`src/rtl/alu_seq_slice_pkg.sv`:
```
`default_nettype none
// ============================================================================
// Module      : alu_seq_slice_pkg
// Description : Shared constants for the nibble-sliced sequential ALU:
//               nibble width, FSM state encoding and named function selects.
// Revision    : 1.0 - initial release
// ============================================================================
package alu_seq_slice_pkg;

  // Width of one lookahead slice
  localparam int NIB_W = 4;

  // FSM state encoding
  localparam logic [0:0] ST_IDLE = 1'b0;
  localparam logic [0:0] ST_RUN  = 1'b1;

  // Frequently used function selects (m=0)
  localparam logic [3:0] S_ADD = 4'b1001;  // A + B + c0
  localparam logic [3:0] S_SUB = 4'b0110;  // A + ~B + c0

endpackage : alu_seq_slice_pkg
`default_nettype wire

```
`src/rtl/alu_seq_slice_nibble.sv`:
```
`default_nettype none
// ============================================================================
// Module      : alu_nibble
// Description : Combinational 4-bit ALU slice with internal carry lookahead.
//               Exposes the carry into bit 3 so the top can form signed
//               overflow on the most significant slice.
// Revision    : 1.0 - initial release
// ============================================================================
module alu_nibble
  import alu_seq_slice_pkg::*;
(
  input  logic [NIB_W-1:0] a,
  input  logic [NIB_W-1:0] b,
  input  logic [3:0]       s,
  input  logic             m,
  input  logic             cin,
  output logic [NIB_W-1:0] f,
  output logic             cout,
  output logic             c3
);

  logic [NIB_W-1:0] w_x;
  logic [NIB_W-1:0] w_y;
  logic [NIB_W-1:0] w_g;
  logic [NIB_W-1:0] w_p;
  logic [NIB_W:0]   w_c;

  // Per-bit X/Y terms, generate/propagate and flattened lookahead carries
  always_comb begin
    w_x = ~(a | (b & {NIB_W{s[0]}}) | (~b & {NIB_W{s[1]}}));
    w_y = ~((a & b & {NIB_W{s[3]}}) | (a & ~b & {NIB_W{s[2]}}));
    w_g = ~w_y;
    w_p = ~w_x;

    w_c[0] = cin;
    w_c[1] = w_g[0] | (w_p[0] & cin);
    w_c[2] = w_g[1] | (w_p[1] & w_g[0]) | (w_p[1] & w_p[0] & cin);
    w_c[3] = w_g[2] | (w_p[2] & w_g[1]) | (w_p[2] & w_p[1] & w_g[0])
           | (w_p[2] & w_p[1] & w_p[0] & cin);
    w_c[4] = w_g[3] | (w_p[3] & w_g[2]) | (w_p[3] & w_p[2] & w_g[1])
           | (w_p[3] & w_p[2] & w_p[1] & w_g[0])
           | (w_p[3] & w_p[2] & w_p[1] & w_p[0] & cin);

    // Logic mode (m=1) masks the carries out of the sum
    f = w_x ^ w_y ^ ({NIB_W{~m}} & w_c[NIB_W-1:0]);
  end

  assign cout = w_c[4];
  assign c3   = w_c[3];

endmodule : alu_nibble
`default_nettype wire

```
`src/rtl/alu_seq_slice.sv`:
```
`default_nettype none
// ============================================================================
// Module      : alu_seq_slice
// Description : Multi-cycle ALU. Operands are captured on start, then SPC
//               nibble slices are evaluated per cycle (LSB group first) with
//               the group carry rippled through a register. Result, active-
//               low carry-out, all-ones compare and signed overflow are
//               presented with a one-cycle done pulse and held afterwards.
// Revision    : 1.0 - initial release
// ============================================================================
module alu_seq_slice
  import alu_seq_slice_pkg::*;
#(
  parameter int WIDTH = 16,
  parameter int SPC   = 1
) (
  input  logic             clk,
  input  logic             rst,
  input  logic             start,
  input  logic [WIDTH-1:0] a,
  input  logic [WIDTH-1:0] b,
  input  logic [3:0]       s,
  input  logic             m,
  input  logic             ci_n,
  output logic             busy,
  output logic             done,
  output logic [WIDTH-1:0] y,
  output logic             co_n,
  output logic             aeqb,
  output logic             ovf
);

  localparam int GW    = NIB_W * SPC;            // bits handled per cycle
  localparam int NG    = WIDTH / GW;             // cycles per operation
  localparam int IDX_W = (NG > 1) ? $clog2(NG) : 1;
  localparam int SH_W  = (WIDTH > 1) ? $clog2(WIDTH) : 1;
  localparam logic [IDX_W-1:0] LAST_IDX = IDX_W'(NG - 1);

  // FSM state
  logic [0:0]       r_state;
  logic [0:0]       w_state_next;

  // Captured operation
  logic [WIDTH-1:0] r_a;
  logic [WIDTH-1:0] r_b;
  logic [3:0]       r_s;
  logic             r_m;

  // Sequencing and results
  logic             r_carry;
  logic [IDX_W-1:0] r_idx;
  logic [WIDTH-1:0] r_y;
  logic             r_done;
  logic             r_co_n;
  logic             r_aeqb;
  logic             r_ovf;

  // Current-group datapath
  logic [SH_W-1:0]  w_base;
  logic [GW-1:0]    w_a_grp;
  logic [GW-1:0]    w_b_grp;
  logic [GW-1:0]    w_f_grp;
  logic [SPC:0]     w_c;
  logic [SPC-1:0]   w_c3;
  logic [WIDTH-1:0] w_y_next;
  logic             w_last;
  logic             w_accept;

  // Select the operand bits of the group under evaluation and merge its result
  always_comb begin
    w_base   = SH_W'(int'(r_idx) * GW);
    w_a_grp  = r_a[w_base +: GW];
    w_b_grp  = r_b[w_base +: GW];
    w_y_next = r_y;
    w_y_next[w_base +: GW] = w_f_grp;
    w_last   = (r_idx == LAST_IDX);
    w_accept = (r_state == ST_IDLE) && start;
  end

  assign w_c[0] = r_carry;

  // SPC slices chained combinationally within one cycle
  generate
    for (genvar k = 0; k < SPC; k++) begin : g_nib
      alu_nibble u_nib (
        .a    (w_a_grp[k*NIB_W +: NIB_W]),
        .b    (w_b_grp[k*NIB_W +: NIB_W]),
        .s    (r_s),
        .m    (r_m),
        .cin  (w_c[k]),
        .f    (w_f_grp[k*NIB_W +: NIB_W]),
        .cout (w_c[k+1]),
        .c3   (w_c3[k])
      );
    end
  endgenerate

  // State register
  always_ff @(posedge clk) begin
    if (rst) begin
      r_state <= ST_IDLE;
    end else begin
      r_state <= w_state_next;
    end
  end

  // Next-state logic: IDLE waits for start, RUN leaves after the last group
  always_comb begin
    w_state_next = r_state;
    case (r_state)
      ST_IDLE: if (start)  w_state_next = ST_RUN;
      ST_RUN:  if (w_last) w_state_next = ST_IDLE;
      default:             w_state_next = ST_IDLE;
    endcase
  end

  // FSM outputs
  always_comb begin
    busy = (r_state == ST_RUN);
  end

  // Operand capture, per-group evaluation and completion flags
  always_ff @(posedge clk) begin
    if (rst) begin
      r_a     <= '0;
      r_b     <= '0;
      r_s     <= '0;
      r_m     <= 1'b0;
      r_carry <= 1'b0;
      r_idx   <= '0;
      r_y     <= '0;
      r_done  <= 1'b0;
      r_co_n  <= 1'b1;
      r_aeqb  <= 1'b0;
      r_ovf   <= 1'b0;
    end else begin
      r_done <= 1'b0;
      if (w_accept) begin
        r_a     <= a;
        r_b     <= b;
        r_s     <= s;
        r_m     <= m;
        r_carry <= ~ci_n;
        r_idx   <= '0;
      end else if (r_state == ST_RUN) begin
        r_y     <= w_y_next;
        r_carry <= w_c[SPC];
        r_idx   <= r_idx + IDX_W'(1);
        if (w_last) begin
          // Final group: c_WIDTH is the group carry-out, c_(WIDTH-1) the
          // carry into bit 3 of the top slice
          r_idx  <= '0;
          r_done <= 1'b1;
          r_co_n <= r_m | ~w_c[SPC];
          r_ovf  <= ~r_m & (w_c[SPC] ^ w_c3[SPC-1]);
          r_aeqb <= &w_y_next;
        end
      end
    end
  end

  assign done = r_done;
  assign y    = r_y;
  assign co_n = r_co_n;
  assign aeqb = r_aeqb;
  assign ovf  = r_ovf;

endmodule : alu_seq_slice
`default_nettype wire

```
`config.mk`:
```
export PLATFORM = ihp-sg13g2
export DESIGN_NAME = alu_seq_slice
export DESIGN_NICKNAME = d
export VERILOG_FILES = /design/src/rtl/alu_seq_slice_pkg.sv /design/src/rtl/alu_seq_slice_nibble.sv /design/src/rtl/alu_seq_slice.sv
export SDC_FILE = /design/constraint.sdc
export NUM_CORES = 1
export LEC_CHECK = 0
export BUFFER_PORTS_ARGS = -buffer_cell sg13g2_buf_4
export CAP_MARGIN = 10
export CORE_MARGIN = 20
export CORE_UTILIZATION = 30
export DETAILED_ROUTE_END_ITERATION = 6
export GPL_ROUTABILITY_DRIVEN = 0
export HOLD_SLACK_MARGIN = 0.08
export PLACE_DENSITY_LB_ADDON = 0.25
export SYNTH_ARGS = -nofsm -noshare
export SYNTH_HDL_FRONTEND = slang
export SYNTH_SLANG_ARGS = --single-unit
```
`constraint.sdc`:
```
create_clock -name clk -period 4.7 [get_ports clk]
set_clock_uncertainty 0.15 [all_clocks]
set_input_delay 0.47 -clock clk [delete_from_list [all_inputs] [get_ports clk]]
set_output_delay 0.47 -clock clk [all_outputs]
set_load 0.1 [all_outputs]
```
==> impl_metrics.tcl, run 1 <==
set metrics [dict create \
    wl_metal4_um 229 \
    area_delta_synth_final_pct 34.9 \
    syn_inst 367 \
    drt_iter0_drc 96 \
    synth_warnings 1 \
    synth.area.mux_share_pct 9.44 \
    synth_common_cells "nand2_1, dfrbpq_1, nor2_1" \
    diodes 0 \
    setup_viol_count_final 0 \
    clockPowerShare_pct 44.4 \
    cp-start-kind "register" \
    grt_usage_pct 5.23 \
    grt_pass1_wl_um 19200 \
    wirelength_metal2_um 6590 \
    cts.sinks 61 \
    num_rows 36 \
    grt_max_degree 17 \
    antenna_found_initial 0 \
    drv_fanout 1 \
    critPathLaunch "r_idx[0]" \
    cp.depth 9 \
    min_path_type "reg2reg" \
    initial_core_util_pct 31.1 \
    maxSlewHeadroom_pct 83.7 \
    wl_metal3_um 5340 \
    vias 2752 \
    port_buffers 61 \
    switching_share_pct 17.6 \
    die_y_um 181 \
    cts.repair.resized 0 \
    rr_startpoint "r_idx[0]" \
    vias_per_cell 5.39 \
    clkSlewWorstSetupHoldPaths_ns 0.03 \
    power_frac_comb_pct 8.3 \
    overflow 0 \
    clk_latency_ns 0.29 \
    dr.pass1.iters 4 \
    synth_comb_area_leader "simple AND/OR/NAND/NOR gates" \
    ys_types 27 \
    synth-simple-area-share_pct 25.4 \
    root_buffer "buf_8" \
    io_pins 62 \
    netlist_area_sq_um 5920 \
    yosysMostFrequentCell "nand2_1" \
    layout_setup_ws_ns 2.34 \
    rsz0062_at_grt "no" \
    nets 551 \
    violations "fanout limit" \
    status "finished with violations" \
    core_area_sq_um 19100 \
    maxCapViolCount 0 \
    cell_internal_pwr_mw 1.30 \
    wl_um 12200 \
    ys_dominant_reg_cell "dfrbpq_1" \
    cp.required_ns 4.72 \
    fin_tns_setup_ns 0 \
    place_ws_ns 2.38 \
    min-delay-start "r_b[9]" \
    ant_nets 0 \
    synth_area_leaders "dfrbpq_1, nand2_1, a21oi_1, nor2_1, mux4_1" \
    wl_per_cell_um 23.8 \
    synth_top_area_share_pct 50.5 \
    critPathMaxStageDelay_ns 0.36 \
    worstHoldPathCells 2 \
    drv_slew 0 \
    first_global_vias 2951 \
    reg2reg_depth 9 \
    cp-end-kind "register" \
    whs_ns 0.149 \
    hold_buffers 0 \
    drive_gt1_share_pct 15.7 \
    worst_pin_slew_ns 0.409 \
    period_share_pct 50.1 \
    dpl.hpwl_um 9810 \
    cp_slowest_cell "mux4_1" \
    drc 0 \
    ys_seq_elements 61 \
    die_area_sq_um 32600 \
    period_needed_ns 2.36 \
    die_x_um 181 \
    p_leak_nw 740 \
    cts_tree "built" \
    final_cells 511 \
    seq_power_share_pct 47.2 \
    avgSynthCellArea_sq_um 16.1 \
    cp_top_family "compound AO/OA/AOI/OAI gates" \
    synth_area_leader_cell "dfrbpq_1" \
    p_sw_mw 0.276 \
    p_per_area_nw_per_um2 197 \
    dp.cells 491 \
    tap_cells 0 \
    finalHoldViolCount 0 \
    cts_max_level 4 \
    crit_fanout 8 \
    synth_compound_area_share_pct 9.40 \
    critPathArrivalTime_ns 2.37 \
    cts.path.max_buffers 2 \
    critPathBufInv 1 \
    path_cells "buf_1 > mux4_1 > mux2_1 > o21ai_1 > a221oi_1 > o21ai_1 > xor2_1 > a22oi_1 > a22oi_1" \
    ir_drop_mv 5.52 \
    max_clock_freq_mhz 425 \
    numCtsBuffers 17 \
    critical_path_class "reg2reg" \
    postCtsSetupBuffers 0 \
    synth_xor_area_share_pct 0.980 \
    ys_seq_area_share_pct 50.5 \
]
[logic make-up after synthesis]
logic type | count (synthesis)
buffers and inverters | 31
muxes | 22
and+or+nand+nor | 190
AOI/OAI and AO/OA | 58
other | 1
DFF | 61
xor gates and xnor gates | 4
[worst register-to-register path: cells and delay by family (launching register included)]
| family | cells | stage delay (ns) |
|---|---|---|
| AO/OA/AOI/OAI | 5 | 0.72 |
| XOR/XNOR | 1 | 0.32 |
| buffers and inverters | 1 | 0.34 |
| flip-flops | 1 | 0.19 |
| multiplexers | 2 | 0.51 |
[worst paths after layout]
| kind | end | slack [ns] |
|---|---|---|
| max reg2reg | aeqb | 2.34 |
| max | aeqb | 2.34 |
| min | r_b[9] | 0.15 |
| min reg2reg | r_b[9] | 0.15 |
[through the flow]
step / utilization, % / instance area (sq um) / total power, mW
floorplan: - / 6360 / 0.835
global placement: 37.9 / 7220 / 0.879
detailed placement: 37.9 / 7220 / 0.881
CTS: 41.9 / 7990 / 1.59
global route: 41.9 / 7990 / 1.62
finish: 41.9 / 7990 / 1.57
[state kept, by name, indices dropped and copies added, names as in the netlist]
register,flops
aeqb,1
busy,1
co_n,1
done,1
ovf,1
r_a,16
r_b,16
r_carry,1
r_idx,2
r_m,1
r_s,4
y,16
[final cells by class]
type | count | area [sq um]
timing repair buffer | 87 | 1070
inverter | 8 | 43.5
multi-input combinational | 274 | 2680
sequential | 61 | 2990
clock inverter | 3 | 16.3
fill | 1172 | 11100
clock buffer | 17 | 749
tie | 61 | 443
[routing by layer]
metal | up-vias | global-route usage [%] | part of all wire (%)
Metal5 | - | 0 | 0
Metal4 | 0 | 0.0960 | 1.9
Metal3 | 28 | 8.24 | 44
Metal2 | 1209 | 13.2 | 54
Metal1 | 1515 | - | -
[power groups by stage]
stage / registers (mW) / clock network [mW] / logic (mW)
2_1_floorplan: 0.764 / 0 / 0.0711
3_3_place_gp: 0.750 / 0 / 0.129
3_5_place_dp: 0.750 / 0 / 0.131
4_1_cts: 0.744 / 0.711 / 0.132
5_1_grt: 0.746 / 0.729 / 0.144
6_report: 0.744 / 0.700 / 0.131
[layout by cell type, fill, tap and decap left out, drive strengths merged]
master,instances
buf,104
nor2,48
and4,2
nand2,88
and2,8
a221oi,2
mux4,8
nand3,1
xnor2,1
o21ai,8
a21o,1
nand2b,5
a21oi,41
mux2,14
inv,11
or2,6
nor2b,7
nor3,21
nand4,4
xor2,3
a22oi,6
tiehi,61
dfrbpq,61
Power figures use the tool's default switching activity.
==> run 2, diff against run 1 <==
==> constraint.sdc (replaced) <==
create_clock -name clk -period 2.3 [get_ports clk]
set_clock_uncertainty 0.15 [all_clocks]
set_input_delay 0.23 -clock clk [delete_from_list [all_inputs] [get_ports clk]]
set_output_delay 0.23 -clock clk [all_outputs]
set_load 0.1 [all_outputs]
==> impl_metrics.tcl, run 2 (synthesis gave the netlist of run 1 again) <==
set metrics [dict create \
    status "finished with violations" \
    violations "fanout limit" \
    cp.depth 8 \
    critical_path_class "reg2reg" \
    worst_pin_slew_ns 0.433 \
    min-delay-start "ci_n" \
    grt_usage_pct 5.53 \
    rrSetupSlack_ns 0.18 \
    layout_setup_ws_ns 0.180 \
    maxCapViolCount 0 \
    core_area_sq_um 19100 \
    reg2reg_depth 8 \
    drc 0 \
    io_pins 62 \
    power_frac_comb_pct 9.5 \
    clk_latency_ns 0.30 \
    cp_slowest_cell "dfrbpq_1" \
    place_area_sq_um 7260 \
    ir_drop_mv 3.20 \
    n_fill_cell 1125 \
    overflow 0 \
    drt_iter0_drc 142 \
    cts.path.max_buffers 2 \
    crit_fanout 6 \
    dpl.hpwl_um 10100 \
    clkSlewWorstSetupHoldPaths_ns 0.03 \
    final_common_cell "nand2_1" \
    cp.required_ns 2.31 \
    num_rows 36 \
    mostFrequentLayoutCells "nand2_1, dfrbpq_1, tiehi, buf_4, nor2_1" \
    drv_fanout 1 \
    cts_max_level 4 \
    rr_startpoint "r_idx[0]" \
    finalHoldViolCount 0 \
    wl_um 12700 \
    grt_max_degree 17 \
    multi_input_area_sq_um 2680 \
    seq_power_share_pct 46.7 \
    rsz0062_at_grt "no" \
    final_cells 554 \
    cts.sinks 61 \
    initial_core_util_pct 31.1 \
    diodes 0 \
    cell_internal_pwr_mw 2.69 \
    port_buffers 61 \
    period_share_pct 92.2 \
    p_leak_nw 716 \
    critPathBufInv 1 \
    max_clock_freq_mhz 472 \
    switching_share_pct 17.5 \
    period_needed_ns 2.12 \
    vias 2907 \
    die_area_sq_um 32600 \
    hold_end "r_carry" \
    nets 594 \
    tap_cells 0 \
    fin_tns_setup_ns 0 \
    reg2reg_to "aeqb" \
    first_global_vias 3192 \
    critPathMaxStageDelay_ns 0.30 \
    p_sw_mw 0.572 \
    antenna_found_initial 0 \
    maxSlewHeadroom_pct 82.7 \
    die_y_um 181 \
    min_path_type "in2reg" \
    cp-start-kind "register" \
    cp-end-kind "register" \
    drv_slew 0 \
    postCtsSetupBuffers 0 \
    worstHoldPathCells 6 \
    dr.pass1.iters 4 \
    dp.cells 495 \
    clockPowerShare_pct 43.8 \
    path_cells "buf_2 > mux4_1 > o21ai_1 > a221oi_1 > o21ai_1 > xor2_1 > a22oi_1 > a22oi_1" \
    critPathArrivalTime_ns 2.13 \
    wl_per_cell_um 23.0 \
    ant_nets 0 \
    root_buffer "buf_8" \
    cts_tree "built" \
    cp_top_family "compound AO/OA/AOI/OAI gates" \
    numCtsBuffers 17 \
    final_area_sq_um 8660 \
    ff_latch_area_sq_um 2990 \
    setup_viol_count_final 0 \
    fin_util_pct 45.4 \
    p_per_area_nw_per_um2 377 \
    grt_pass1_wl_um 20500 \
    die_x_um 181 \
    vias_per_cell 5.25 \
    area_delta_synth_final_pct 46.2 \
    place_ws_ns 0.188 \
    drive_gt1_share_pct 14.6 \
]
run 2: final cells by class:
class	instances	share of cell area [%]
flip-flops and latches	61	34.5
clock inverters	3	0.189
repair buffers	130	20.1
tie cells	61	5.11
inverters	8	0.503
clock buffers	17	8.65
multi-input cells	274	30.9
run 2: power by group through the flow:
stage,sequential [mW],clock (mW),combinational (mW)
after global routing,1.53,1.50,0.338
after detailed placement,1.54,0,0.269
after global placement,1.53,0,0.264
after floorplan,1.56,0,0.145
final,1.52,1.43,0.311
after CTS,1.52,1.45,0.311
run 2: tightest hold or removal path: cells and delay by family:
kind                   cells  cell delay, ns
buffers and inverters      1            0.06
AND/OR/NAND/NOR            3            0.13
AO/OA/AOI/OAI              2            0.09
run 2: layer usage:
metal / routed length, um / up-vias / share of wire (%) / track usage (%)
Metal5: 0 / - / 0 / 0
Metal4: 112 / 0 / 0.88 / 0
Metal3: 5120 / 36 / 40 / 8.17
Metal2: 7490 / 1258 / 59 / 14.7
Metal1: - / 1613 / - / -
run 2: worst max-delay path by stage:
stage / startpoint / end / slack (ns)
final: r_idx[0] / aeqb / 0.18
after global routing: r_idx[0] / aeqb / 0.01
after CTS: r_idx[0] / aeqb / 0.18
after detailed placement: r_idx[0] / aeqb / 0.19
after global placement: r_idx[0] / aeqb / 0.28
after floorplan: r_idx[0] / aeqb / 0.51
run 2: repair_timing:
| action | 4_1_cts | 5_1_grt |
|---|---|---|
| hold buffers | 39 | 0 |
| resized for setup | 0 | 0 |
| endpoints found under the hold margin | 44 | 0 |
run 2: through the flow:
step | hold WS, ns | power (mW)
floorplan | 0.127 | 1.71
global placement | 0.139 | 1.80
detailed placement | 0.145 | 1.80
CTS | 0.113 | 3.29
global route | 0.154 | 3.37
finish | 0.111 | 3.26
==> run 3, diff against run 2 <==
--- a/config.mk
+++ b/config.mk
@@ -8,7 +8,7 @@
 export BUFFER_PORTS_ARGS = -buffer_cell sg13g2_buf_4
 export CAP_MARGIN = 10
 export CORE_MARGIN = 20
-export CORE_UTILIZATION = 30
+export CORE_UTILIZATION = 56
 export DETAILED_ROUTE_END_ITERATION = 6
 export GPL_ROUTABILITY_DRIVEN = 0
 export HOLD_SLACK_MARGIN = 0.08
==> impl_metrics.tcl, run 3 (synthesis gave the netlist of run 1 again) <==
set metrics [dict create \
    status "finished with violations" \
    violations "fanout limit" \
    fin_util_pct 82.9 \
    nets 597 \
    wl_per_cell_um 24.9 \
    die_area_sq_um 20400 \
    multi_input_area_sq_um 2680 \
    drv_fanout 1 \
    period_share_pct 94.1 \
    p_leak_nw 168 \
    drc 0 \
    finalHoldViolCount 0 \
    num_rows 26 \
    fin_tns_setup_ns 0 \
    maxCapViolCount 0 \
    clk_latency_ns 0.33 \
    drt_iter0_drc 180 \
    grt_max_degree 17 \
    crit_fanout 8 \
    rr_startpoint "r_idx[0]" \
    critical_path_class "reg2reg" \
    core_area_sq_um 10000 \
    drv_slew 0 \
    numCtsBuffers 17 \
    die_y_um 143 \
    n_fill_cell 398 \
    critPathArrivalTime_ns 2.22 \
    first_global_vias 3254 \
    port_buffers 61 \
    wl_um 13900 \
    worst_pin_slew_ns 0.329 \
    area_delta_synth_final_pct 40.7 \
    grt_usage_pct 9.75 \
    vias 3166 \
    max_clock_freq_mhz 462 \
    die_x_um 143 \
    mostFrequentLayoutCells "nand2_1, buf_4, dfrbpq_1, tiehi, nor2_1" \
    final_common_cell "nand2_1" \
    cts.path.max_buffers 2 \
    antenna_found_initial 0 \
    cp-start-kind "register" \
    grt_pass1_wl_um 21400 \
    p_per_area_nw_per_um2 320 \
    overflow 0 \
    min_path_type "reg2reg" \
    clkSlewWorstSetupHoldPaths_ns 0.03 \
    root_buffer "buf_4" \
    dpl.hpwl_um 9520 \
    cp-end-kind "register" \
    cts_tree "built" \
    drive_gt1_share_pct 14.5 \
    initial_core_util_pct 58.9 \
    cts.sinks 61 \
    diodes 0 \
    dr.pass1.iters 5 \
    period_needed_ns 2.16 \
    vias_per_cell 5.68 \
    ff_latch_area_sq_um 2990 \
    min-delay-start "r_b[0]" \
    ir_drop_mv 2.88 \
    critPathLaunch "r_idx[0]" \
    setup_viol_count_final 0 \
    cts.repair.resized 0 \
    cts_max_level 4 \
    cp.required_ns 2.36 \
    ant_nets 0 \
    rsz0062_at_grt "no" \
    maxSlewHeadroom_pct 86.9 \
    io_pins 62 \
    tap_cells 0 \
]
run 3: cell types whose count changed in the layout (fill, tap and decap cells not counted):
cell and delta:
buf_16 -16, buf_1 +2, buf_4 +1, buf_8 +15
dlygate4sd3_1 +1
run 3: routing by layer:
| layer | track usage (%) | wire length [um] |
|---|---|---|
| Metal3 | 13.2 | 5390 |
| Metal4 | 0.232 | 819 |
| Metal5 | 0 | 14 |
| Metal2 | 27.4 | 7630 |
run 3: critical path: stages (launching register included):
cell and delay (ns):
dfrbpq_1 0.36, mux4_1 0.33, mux2_1 0.15, o21ai_1 0.20
a221oi_1 0.17, o21ai_1 0.20, xor2_1 0.18, buf_2 0.13
a22oi_1 0.08, a22oi_1 0.08
run 3: path summary, 6_finish.rpt:
kind,end,slack (ns),depth (start not counted)
max,aeqb,0.14,9
min,r_b[0],0.16,2
max reg2reg,aeqb,0.14,9
min reg2reg,r_b[0],0.16,2
run 3: through the flow:
stage | instances | setup WS, ns | instance area, sq um | hold slack, ns | power, mW
after floorplan | 427 | 0.511 | 6360 | 0.127 | 1.71
after global placement | 495 | 0.282 | 7250 | 0.138 | 1.79
after detailed placement | 495 | 0.190 | 7250 | 0.141 | 1.80
after CTS | 555 | 0.178 | 8320 | 0.149 | 2.66
after global routing | 557 | 0.0584 | 8330 | 0.175 | 2.74
final | 557 | 0.135 | 8330 | 0.159 | 2.67
run 3: what timing repair did:
item                                   4_1_cts  5_1_grt
setup endpoints to repair                    0        1
endpoints found under the hold margin       43        0
setup buffers                                0        2
hold buffers                                40        0
run 3: cell type report:
type	count	share of cell area, %
Clock buffer	17	4.70
Clock inverter	3	0.196
Inverter	8	0.523
Timing Repair Buffer	133	21.3
Sequential cell	61	35.9
Tie cell	61	5.31
Multi-Input combinational cell	274	32.1
run 3: report_power, final:
group          switching (mW)  internal, mW
Clock                   0.292         0.527
Combinational           0.168         0.154
Sequential             0.0310          1.49
Total                   0.492          2.17
